===== src/rtl/piso_serializer_8bit.sv =====
// piso_serializer_8bit: parallel-in, serial-out transmitter, MSB first.
// Accepts a word on a valid/ready handshake and strobes it out one bit per bit period.
//
// Ports:
//   CLK          rising-edge clock
//   RESET        asynchronous, active-low reset
//   LOAD_VALID   upstream presents a word on LOAD_DATA
//   LOAD_DATA    word to transmit, sampled only on the accept edge
//   LOAD_READY   block can accept a word (IDLE)
//   DATA_OUT     serial bit, MSB first (0 while idle)
//   SHIFT_ENABLE receiver samples DATA_OUT on the edge ending this cycle
//   BUSY         frame in progress
//   DONE         one-cycle pulse after the last bit was strobed
module piso_serializer_8bit #(
    parameter int WIDTH        = 8,
    parameter int CLKS_PER_BIT = 1
) (
    input  logic             CLK,
    input  logic             RESET,
    input  logic             LOAD_VALID,
    input  logic [WIDTH-1:0] LOAD_DATA,
    output logic             LOAD_READY,
    output logic             DATA_OUT,
    output logic             SHIFT_ENABLE,
    output logic             BUSY,
    output logic             DONE
);

    localparam int CNT_W = $clog2(WIDTH);
    localparam int DIV_W = (CLKS_PER_BIT > 1) ? $clog2(CLKS_PER_BIT) : 1;

    localparam logic [CNT_W-1:0] BIT_LAST = CNT_W'(WIDTH - 1);
    localparam logic [DIV_W-1:0] DIV_LAST = DIV_W'(CLKS_PER_BIT - 1);

    typedef enum logic {
        IDLE  = 1'b0,
        SHIFT = 1'b1
    } state_t;

    state_t           state;
    state_t           state_n;
    logic [WIDTH-1:0] shift_reg;
    logic [WIDTH-1:0] shift_n;
    logic [CNT_W-1:0] bit_cnt;
    logic [CNT_W-1:0] bit_n;
    logic [DIV_W-1:0] div_cnt;
    logic [DIV_W-1:0] div_n;
    logic             done_r;
    logic             done_n;

    always_ff @(posedge CLK or negedge RESET) begin
        if (!RESET) begin
            state     <= IDLE;
            shift_reg <= '0;
            bit_cnt   <= '0;
            div_cnt   <= '0;
            done_r    <= 1'b0;
        end else begin
            state     <= state_n;
            shift_reg <= shift_n;
            bit_cnt   <= bit_n;
            div_cnt   <= div_n;
            done_r    <= done_n;
        end
    end

    // Strobe depends only on registers, so the receiver never sees an
    // input-to-output combinational path through this block.
    assign LOAD_READY   = (state == IDLE);
    assign BUSY         = (state == SHIFT);
    assign SHIFT_ENABLE = BUSY && (div_cnt == DIV_LAST);
    assign DATA_OUT     = BUSY && shift_reg[WIDTH-1];
    assign DONE         = done_r;

    always_comb begin
        state_n = state;
        shift_n = shift_reg;
        bit_n   = bit_cnt;
        div_n   = div_cnt;
        done_n  = 1'b0;
        unique case (state)
            IDLE: begin
                if (LOAD_VALID) begin
                    shift_n = LOAD_DATA;
                    bit_n   = '0;
                    div_n   = '0;
                    state_n = SHIFT;
                end
            end
            SHIFT: begin
                if (SHIFT_ENABLE) begin
                    div_n   = '0;
                    shift_n = {shift_reg[WIDTH-2:0], 1'b0};
                    bit_n   = bit_cnt + 1'b1;
                    // Last bit strobed: leave SHIFT and flag completion
                    // for exactly the following cycle.
                    if (bit_cnt == BIT_LAST) begin
                        state_n = IDLE;
                        done_n  = 1'b1;
                    end
                end else begin
                    div_n = div_cnt + 1'b1;
                end
            end
        endcase
    end

endmodule


===== config.mk =====
export PLATFORM = ihp-sg13g2
export DESIGN_NAME = piso_serializer_8bit
export DESIGN_NICKNAME = d
export VERILOG_FILES = /design/src/rtl/piso_serializer_8bit.sv
export SDC_FILE = /design/constraint.sdc
export NUM_CORES = 1
export LEC_CHECK = 0
export BUFFER_PORTS_ARGS = -buffer_cell sg13g2_buf_2
export CORE_AREA = 17 17 80 83
export CTS_CLUSTER_SIZE = 6
export DETAILED_ROUTE_END_ITERATION = 7
export DIE_AREA = 0 0 97 100
export SETUP_SLACK_MARGIN = 0.4
export SLEW_MARGIN = 20
export SYNTH_ARGS = -nofsm -noshare
export SYNTH_HDL_FRONTEND = slang
export SYNTH_SLANG_ARGS = --single-unit

===== constraint.sdc =====
create_clock -name CLK -period 0.8 [get_ports CLK]
set_input_delay 0.16 -clock CLK [delete_from_list [all_inputs] [get_ports CLK]]
set_output_delay 0.16 -clock CLK [all_outputs]
set_load 0.02 [all_outputs]

==> results.md, run 1 <==
- Worst EP required: 0.64 ns
- Root Buffer: buf_2
- Distinct cells, synth: 16
- WHS: 0.1530 ns
- Crit path DAT: 0.58 ns
- Filler instances: 237
- Worst skew pair latency: 0.17 ns
- Endpoints failing setup: 0
- Reg2Reg Launch Point: BUSY
- Delay-heaviest family, CP: flip-flops
- Top cell type's share of synthesized area: 55.98%
- VDD IR max: 0.01019 V
- Multiplexer share of the synthesized area: 0%
- Via count: 483
- Cell Area, Synth: 1138 µm²
- Initial antenna violation count: 0
- Final core occ: 41.63%
- Via density: 5.308
- Drt total wl: 1.846 mm
- Ys flop type: dfrbpq_1
- Ports: 16
- Post-detail-place hpwl: 1.438 mm
- Max-fanout violation count: 0
- Most frequent cell after synthesis: dfrbpq_1
- Synth top area cells: dfrbpq_1 56%, o21ai_1 8.0%, a21oi_1 6.4%
- Worst hold endpoint: shift_reg[0]
- Die H: 100 µm
- WL per Instance: 20.29 µm
- DP Area: 1272 µm²
- Post-Synthesis Cells: 64
- CTS tree: built
- Post-synthesis compound-gate area fraction: 14.35%
- DRT iter0 DRCs: 20
- Total GRT Usage: 3.042%
- Worst Skew: 0.005202 ns
- Initial Utilization: 30.14%
- Antenna Violating Nets Remaining: 0
- Reg-to-Reg End: shift_reg[2]
- Fin crit share: 92.81%
- Share of cells above drive strength 1: 38.46%
- Core Footprint: 3774 µm²
- Area of the multi-input gates: 411.9 µm²
- First-pass GRT wire length: 3.124 mm
- Clock-pin slew on the worst setup and hold paths: 0.07 ns
- Clk sinks: 13
- Slew @ Worst Pin: 0.1134 ns
- # rows: 16
- Vias in the first global route: 503
- Worst path max stage delay: 0.22 ns
- CP Max Fanout: 4
- Yosys warns: 1
- Hold buffers post-CTS: 0
- Hold crit path type: in2reg
- Achievable frequency: 1.347 GHz
- Diodes inserted: 0
- Crit-path slowest cell: dfrbpq_2
- Critical path type: reg2out
- Worst Setup Slack, final: 0.05750 ns
- CP Capture Type: output port
- Crit path from: BUSY
- Min-delay src: LOAD_DATA[0]
- CTS buffer count: 3
- XOR/XNOR share of the synthesized area: 2.552%
- Sequential area share after synthesis: 55.98%
- Cells on Worst Hold Path: 3
- H-tree depth: 1
- R2R Setup Slk: 0.09 ns
- Pre-antenna DRT Iters: 4
- Metal2 wire length: 879 µm
- Metal3 WL: 947 µm
- Die X: 97 µm
- Fin. max-slew vios: 0
- Pwr/cell area: 1658 nW/µm²
- Tapcell Cnt: 0
- Pre-CTS setup slack: 0.09144 ns
- Post-synthesis register bit count: 13
- Reg2Reg Depth: 5
- Number of I/O port buffers: 15
- Syn avg cell area: 17.78 µm²
- Metal4 WL: 19 µm
- Crit start category: register
- Die Area: 9700 µm²
- Fin crit period: 0.7425 ns
- Global route overflow: 0
- Final net count: 103
- Syn nets: 75
- Reg area: 638.7 µm²
- Max-Cap Viols: 0
- Area leader, netlist: dfrbpq_1
- Crit path cell chain: buf_8 > inv_8 > buf_16
- Outcome: finished, final reports clean
- CP Buf/Inv Count: 3
- Most frequent cells after synthesis: 13 x dfrbpq_1, 10 x nand2_1, 10 x o21ai_1
- Unrepaired setup endpoints after global routing: true
- Final instance area: 1571 µm²
- Largest family of logic cells by synthesized area: simple AND/OR/NAND/NOR gates
- Placer Congestion: 0.5069
- Pin count of the biggest net entering global routing: 9
- Area delta synth->final: 38.12%
- Worst rel slew slack: 95.48%
- Simple-Gate Fraction of Synth Area: 18.02%
- Pleak: 0.1491 µW
- Hold Vio Cnt, Final: 0
- DRC viols: 0
- Clock Tree Buf Depth: 2
- Total Negative Setup Slacks: 0 ns
- Max FFs per register: 8
## how the worst max path moves through the flow
| stage | endpoint | slack (ns) | depth (start not counted) |
|---|---|---|---|
| final | LOAD_READY | 0.06 | 3 |
| after CTS | DATA_OUT | 0.05 | 2 |
| after global routing | DATA_OUT | 0.01 | 2 |
| after detailed placement | shift_reg[4] | 0.09 | 5 |
| after floorplan | DATA_OUT | 0.14 | 3 |
| after global placement | shift_reg[5] | 0.12 | 5 |
## through the flow
stage | power (µW) | instances
2_1_floorplan | 1836 | 64
3_3_place_gp | 1874 | 81
3_5_place_dp | 1897 | 81
4_1_cts | 2418 | 90
5_1_grt | 2727 | 91
6_report | 2606 | 91
## per-layer routing
metal | part of all wire (%) | vias to the layer above | GRT usage [%]
Metal1 | - | 272 | -
Metal2 | 48 | 204 | 7.246
Metal3 | 51 | 7 | 5.203
Metal4 | 1.0 | 0 | 0
Metal5 | 0 | - | 0
## cell families (layout without fill, tap and decap cells)
| group | count (synthesis) | count (layout) |
|---|---|---|
| AND/OR/NAND/NOR | 24 | 24 |
| flip-flops | 13 | 13 |
| XOR/XNOR | 2 | 2 |
| buffers and inverters | 7 | 34 |
| AO/OA/AOI/OAI | 18 | 18 |
## timing repair
action	in CTS	in global routing
gates resized for setup	16	6
pin swaps	2	3
endpoints found under the setup margin	18	18
setup buffers	5	1
endpoints found under the hold margin	0	0
## final cells by class
type                       instances  area share (%)
multi-input combinational         44           26.21
sequential                        13           40.65
clock inverter                     1          0.3464
inverter                           3           2.194
clock buffer                       3           1.732
timing repair buffer              27           28.87
## where the power goes
group | switching [µW] | total (µW) | internal, µW
combinational | 394 | 1070 | 677
clock | 133 | 212 | 79.3
sequential | 103 | 1320 | 1220
total | 630 | 2610 | 1980
## worst min-delay path, stage by stage
cell	delay [ns]
buf_2	0.06
nand2_1	0.04
a21oi_2	0.05
## cells in the final DEF, fill, tap and decap left out, types with 2 or more instances in the layout
cell type,Yosys,routed
xnor2_1,2,2
nand2_2,1,2
a21oi_1,8,7
buf_1,1,4
inv_1,1,2
dfrbpq_1,13,12
and2_1,8,7
nand3_1,2,2
buf_2,0,15
buf_8,2,7
nand2_1,10,9
o21ai_1,10,10
buf_16,0,3
No activity file was read; power rests on OpenSTA's default activity.
==> run 2, diff against run 1 <==
--- a/config.mk
+++ b/config.mk
@@ -10,8 +10,10 @@
 export CTS_CLUSTER_SIZE = 6
 export DETAILED_ROUTE_END_ITERATION = 7
 export DIE_AREA = 0 0 97 100
+export PLACE_DENSITY = 0.61
 export SETUP_SLACK_MARGIN = 0.4
 export SLEW_MARGIN = 20
 export SYNTH_ARGS = -nofsm -noshare
 export SYNTH_HDL_FRONTEND = slang
 export SYNTH_SLANG_ARGS = --single-unit
+export TNS_END_PERCENT = 20
==> run 2 against run 1 <==
Against the previous run: setup slack worse by 0.026 ns; final cell count stayed put; count of clock-buffer cells in the layout stayed put; maximum frequency is 3.3% lower; combinational power is 23% lower; critical endpoint is now DATA_OUT; highest routed layer unchanged.
==> results.md, run 2 (synthesis results as in run 1) <==
- Worst Skew: 0.002506 ns (was 0.005202 ns)
- Final net count: 103 (unchanged)
- Reg2Reg Depth: 5 (unchanged)
- Delay-heaviest family, CP: flip-flops (unchanged)
- VDD IR max: 0.01291 V (was 0.01019 V)
- Ports: 16 (unchanged)
- Fin crit period: 0.7680 ns (was 0.7425 ns)
- Drt total wl: 2.018 mm (was 1.846 mm)
- CTS buffer count: 3 (unchanged)
- Logic pwr share: 34.8% (was 41.1%)
- Core Footprint: 3774 µm² (unchanged)
- Via density: 5.582 (was 5.308)
- Internal: 1753 µW (was 1976 µW)
- Commonest non-fill, non-tap cell in the layout: buf_2 (unchanged)
- First-pass GRT wire length: 3.319 mm (was 3.124 mm)
- Post-detail-place hpwl: 1.438 mm (about the same)
- WL per Instance: 22.18 µm (was 20.29 µm)
- Hold buffers post-CTS: 0 (unchanged)
- Critical path type: reg2out (unchanged)
- H-tree depth: 1 (unchanged)
- Crit-path slowest cell: dfrbpq_2 (unchanged)
- Tapcell Cnt: 0 (unchanged)
- Achievable frequency: 1.302 GHz (was 1.347 GHz)
- Antenna Violating Nets Remaining: 0 (unchanged)
- Root Buffer: buf_2 (unchanged)
- Initial antenna violation count: 0 (unchanged)
- Final core occ: 38.61% (was 41.63%)
- Critical path depth: 2 (was 3)
- DP Area: 1297 µm² (was 1272 µm²)
- CP Max Fanout: 5 (was 4)
- CP Capture Type: output port (unchanged)
- Crit path DAT: 0.61 ns (was 0.58 ns)
- Die H: 100 µm (unchanged)
- Die X: 97 µm (unchanged)
- Metal2 usage: 8.205% (was 7.246%)
- Crit path from: BUSY (unchanged)
- Diodes inserted: 0 (unchanged)
- Max-Cap Viols: 0 (unchanged)
- DRC viols: 0 (unchanged)
- Slew @ Worst Pin: 0.1191 ns (was 0.1134 ns)
- Final instance area: 1457 µm² (was 1571 µm²)
- Endpoints failing setup: 0 (unchanged)
- Highest-count cells in the layout ignoring fill and taps: 16 x buf_2, 12 x dfrbpq_1, 10 x nand2_1, 10 x o21ai_1 (was 15 x buf_2, 12 x dfrbpq_1, 10 x o21ai_1)
- Fin. max-slew vios: 0 (unchanged)
- Worst setup path end: DATA_OUT (was LOAD_READY)
- Placed insts: 83 (was 81)
- Max-fanout violation count: 0 (unchanged)
- Worst skew pair latency: 0.17 ns (about the same)
- Hold Vio Cnt, Final: 0 (unchanged)
- Area delta synth->final: 28.07% (was 38.12%)
- Global routing usage on Metal4: 0% (unchanged)
- Worst EP required: 0.64 ns (about the same)
- Pleak: 0.1517 µW (was 0.1491 µW)
- Sw Ratio: 25.83% (was 24.17%)
- CTS tree: built (unchanged)
- Placer Congestion: 0.4662 (was 0.5069)
- # rows: 16 (unchanged)
- Die Area: 9700 µm² (unchanged)
- Max FFs per register: 8 (unchanged)
- CP Buf/Inv Count: 1 (was 3)
- WHS: 0.1490 ns (was 0.1530 ns)
- Global route overflow: 0 (unchanged)
- Fin crit share: 96.00% (was 92.81%)
- Unrepaired setup endpoints after global routing: true (unchanged)
- Vias in the first global route: 550 (was 503)
- Initial Utilization: 30.14% (unchanged)
- Pin count of the biggest net entering global routing: 9 (unchanged)
- Outcome: finished, final reports clean (unchanged)
- R2R Setup Slk: 0.09 ns (about the same)
- Finished Layout Cells: 91 (unchanged)
- Cells on Worst Hold Path: 3 (unchanged)
- Number of I/O port buffers: 15 (unchanged)
- Crit path cell chain: and2_2 > buf_8 (was buf_8 > inv_8 > buf_16)
- Worst path max stage delay: 0.24 ns (was 0.22 ns)
- Hold crit path type: in2reg (unchanged)
- Switch Pwr: 610.3 µW (was 629.9 µW)
- Grt peak-use layer: Metal2 (unchanged)
- Share of cells above drive strength 1: 32.97% (was 38.46%)
- Pwr/cell area: 1622 nW/µm² (was 1658 nW/µm²)
- Reg-to-Reg End: bit_cnt[1] (was shift_reg[2])
- Clk sinks: 13 (unchanged)
- Total GRT Usage: 3.276% (was 3.042%)
- Via count: 508 (was 483)
- Worst rel slew slack: 95.25% (was 95.48%)
- Clock Tree Buf Depth: 2 (unchanged)
- Reg2Reg Launch Point: BUSY (unchanged)
- Clock-pin slew on the worst setup and hold paths: 0.08 ns (was 0.07 ns)
- Crit start category: register (unchanged)
- DRT iter0 DRCs: 31 (was 20)
- Pre-antenna DRT Iters: 3 (was 4)
- Reg power frac: 56.1% (was 50.7%)
- Clock power frac: 9.1% (was 8.1%)
- GR Util Metal3: 5.317% (was 5.203%)
==> run 2: cell types whose count changed in the layout (fill, tap and decap cells not counted) <==
cell | previous run | this run
buf_8 | 7 | 5
buf_16 | 3 | 1
nand2_2 | 2 | 1
nor2_2 | 1 | 0
buf_1 | 4 | 7
buf_2 | 15 | 16
nand2_1 | 9 | 10
nor2_1 | 1 | 2
==> run 2: power by group through the flow <==
stage	clock network, µW	registers [µW]	logic, µW
after detailed placement	0	1350	575
after floorplan	0	1330	500
after CTS	222	1320	794
after global placement	0	1350	567
after global routing	246	1340	896
final	216	1330	822
==> run 2: cell type report <==
type,instances,area [µm²]
clock buffer,3,27.22
clock inverter,1,5.443
fill,256,2317
inverter,3,34.47
multi-input combinational,44,404.6
sequential,13,638.7
timing repair buffer,27,346.6
==> run 2: worst reg2reg max path, stage by stage (launching register included) <==
cell and delay [ns]:
dfrbpq_2 0.23, buf_8 0.09, inv_8 0.03, buf_2 0.10
nand3_1 0.09, o21ai_1 0.05
==> run 2: how the worst min path moves through the flow <==
stage,slack (ns),startpoint,to
2_1_floorplan,0.26,RESET,DONE
5_1_grt,0.14,LOAD_DATA[0],shift_reg[0]
6_report,0.15,LOAD_DATA[0],shift_reg[0]
3_5_place_dp,0.28,bit_cnt[2],bit_cnt[2]
3_3_place_gp,0.27,bit_cnt[2],bit_cnt[2]
4_1_cts,0.14,LOAD_DATA[0],shift_reg[0]
==> run 2: routing by layer <==
layer | vias up | routed length [µm]
Metal1 | 272 | -
Metal2 | 234 | 1063
Metal3 | 2 | 948
Metal4 | 0 | 6
Metal5 | - | 0
==> run 2: metrics by stage <==
step | power (µW) | setup slack, ns | TNS, ns
after detailed placement | 1926 | 0.08135 | 0
after global placement | 1919 | 0.1171 | 0
after CTS | 2337 | 0.02831 | 0
after global routing | 2487 | -0.01636 | -0.02340
after floorplan | 1834 | 0.1359 | 0
final | 2363 | 0.03197 | 0
==> run 2: timing repair <==
action / in CTS / in global routing
pin swaps: 1 / 0
setup buffers: 4 / 0
resized for setup: 5 / 3
endpoints found under the setup margin: 18 / 18
==> run 3, diff against run 2 <==
==> constraint.sdc (replaced) <==
create_clock -name CLK -period 0.91 [get_ports CLK]
set_input_delay 0.182 -clock CLK [delete_from_list [all_inputs] [get_ports CLK]]
set_output_delay 0.182 -clock CLK [all_outputs]
set_load 0.02 [all_outputs]
==> run 3 against run 2 <==
Against the previous run: clock power decreased by 15%; register-to-register slack better by 0.10 ns; non-clock buffer count shrank 4; critical path type unchanged; critical endpoint unchanged; largest cell class unchanged.
==> results.md, run 3 (synthesis results as in run 1) <==
- Via count: 485 (was 508)
- Placer Congestion: 0.4697 (was 0.4662)
- Clock Tree Buf Depth: 2 (unchanged)
- DRT iter0 DRCs: 26 (was 31)
- Vias in the first global route: 518 (was 550)
- Crit start category: register (unchanged)
- Max FFs per register: 8 (unchanged)
- CTS buffer count: 3 (unchanged)
- Fin crit period: 0.7496 ns
- Pwr/cell area: 1444 nW/µm² (was 1622 nW/µm²)
- Worst Skew: 0.007602 ns (was 0.002506 ns)
- Unrepaired setup endpoints after global routing: true (unchanged)
- Reg2Reg Depth: 5 (unchanged)
- Slew @ Worst Pin: 0.1208 ns (was 0.1191 ns)
- Highest-count cells in the layout ignoring fill and taps: 18 x buf_2, 12 x dfrbpq_1, 10 x nand2_1, 10 x o21ai_1, 8 x a21oi_1 (was 16 x buf_2, 12 x dfrbpq_1, 10 x nand2_1, 10 x o21ai_1)
- Antenna Violating Nets Remaining: 0 (unchanged)
- Hold buffers post-CTS: 0 (unchanged)
- WHS: 0.1648 ns (was 0.1490 ns)
- Core Footprint: 3774 µm² (unchanged)
- Drt total wl: 1.847 mm (was 2.018 mm)
- Die X: 97 µm (unchanged)
- Fin. max-slew vios: 0 (unchanged)
- Crit path DAT: 0.57 ns (was 0.61 ns)
- First-pass GRT wire length: 3.016 mm (was 3.319 mm)
- Tapcell Cnt: 0 (unchanged)
- Die H: 100 µm (unchanged)
- Ports: 16 (unchanged)
- Share of cells above drive strength 1: 32.18% (was 32.97%)
- Worst setup path end: DATA_OUT (unchanged)
- Number of I/O port buffers: 15 (unchanged)
- CP Capture Type: output port (unchanged)
- Crit path from: BUSY (unchanged)
- Pleak: 0.1554 µW (was 0.1517 µW)
- Fin crit share: 82.37%
- Pin count of the biggest net entering global routing: 9 (unchanged)
- Clk sinks: 13 (unchanged)
- Diodes inserted: 0 (unchanged)
- VDD IR max: 0.008716 V (was 0.01291 V)
- Reg2Reg Launch Point: BUSY (unchanged)
- Initial Utilization: 30.14% (unchanged)
- R2R Setup Slk: 0.19 ns (was 0.09 ns)
- DRC viols: 0 (unchanged)
- Initial antenna violation count: 0 (unchanged)
- Reg-to-Reg End: BUSY (was bit_cnt[1])
- CP Max Fanout: 4 (was 5)
- Final core occ: 36.73% (was 38.61%)
- Max-fanout violation count: 0 (unchanged)
- Commonest non-fill, non-tap cell in the layout: buf_2 (unchanged)
- WL per Instance: 21.23 µm (was 22.18 µm)
- CTS tree: built (unchanged)
- Endpoints failing setup: 0 (unchanged)
- Achievable frequency: 1.334 GHz
- Root Buffer: buf_2 (unchanged)
- Hold crit path type: in2reg (unchanged)
- Outcome: finished, final reports clean (unchanged)
- Clock-pin slew on the worst setup and hold paths: 0.08 ns (about the same)
- # rows: 16 (unchanged)
- Hold Vio Cnt, Final: 0 (unchanged)
- Worst skew pair latency: 0.17 ns (about the same)
- H-tree depth: 1 (unchanged)
- Final net count: 99 (was 103)
- Via density: 5.575 (was 5.582)
- Max-Cap Viols: 0 (unchanged)
- Min-delay src: LOAD_DATA[0] (unchanged)
- Critical path type: reg2out (unchanged)
- Area delta synth->final: 21.85% (was 28.07%)
- Total GRT Usage: 3.020% (was 3.276%)
- Global route overflow: 0 (unchanged)
- Total Negative Setup Slacks: 0 ns (unchanged)
- Die Area: 9700 µm² (unchanged)
- Pre-antenna DRT Iters: 2 (was 3)
- Worst rel slew slack: 95.18% (was 95.25%)
- Post-detail-place hpwl: 1.445 mm (was 1.438 mm)
- Worst EP required: 0.73 ns (was 0.64 ns)
==> run 3: cell count changes in the layout (fill, tap and decap cells not counted) <==
cell	change
a21oi_2	-1
buf_2	+2
buf_4	-1
buf_1	-3
a21oi_1	+1
buf_8	-2
==> run 3: worst min path at each step <==
stage                        end  depth (start not counted)
floorplan             bit_cnt[2]                          2
global placement      bit_cnt[2]                          2
detailed placement  shift_reg[2]                          2
CTS                 shift_reg[0]                          3
global route        shift_reg[0]                          3
finish              shift_reg[0]                          3
==> run 3: routing by layer <==
| metal | routed length, µm | share of wire (%) | GRT usage (%) | up-vias |
|---|---|---|---|---|
| Metal5 | 0 | 0 | 0 | - |
| Metal4 | 5 | 0.27 | 0 | 0 |
| Metal3 | 927 | 50 | 5.317 | 4 |
| Metal2 | 913 | 49 | 6.979 | 215 |
| Metal1 | - | - | - | 266 |
==> run 3: per-stage QoR <==
stage,instance area (µm²),power (µW),setup WS (ns),std cells
after global placement,1246,1637,0.1752,80
after floorplan,1172,1612,0.2239,64
after CTS,1384,2015,0.1530,87
after global routing,1386,2111,0.1150,87
final,1386,2002,0.1604,87
after detailed placement,1246,1654,0.1415,80
==> run 3: critical path, stage by stage (launching register included) <==
cell,delay [ns]
dfrbpq_2,0.22
and2_2,0.11
buf_8,0.07
==> run 3: layout make-up <==
cell class / instances / area (µm²)
clock buffer: 3 / 27.22
clock inverter: 1 / 5.443
fill: 253 / 2388
inverter: 3 / 34.47
multi-input combinational: 44 / 399.2
sequential: 13 / 638.7
timing repair buffer: 23 / 281.2
==> run 3: repair_timing <==
action / 4_1_cts / 5_1_grt
setup buffers: 3 / 0
resized for setup: 5 / 1
setup endpoints to repair: 18 / 18
hold endpoints to repair: 0 / 0
gates cloned: 0 / 0
pin swaps: 1 / 0
==> run 3: power breakdown <==
group / switching, µW / internal (µW)
clock network: 113 / 69.6
registers: 83.4 / 1070
logic: 308 / 357
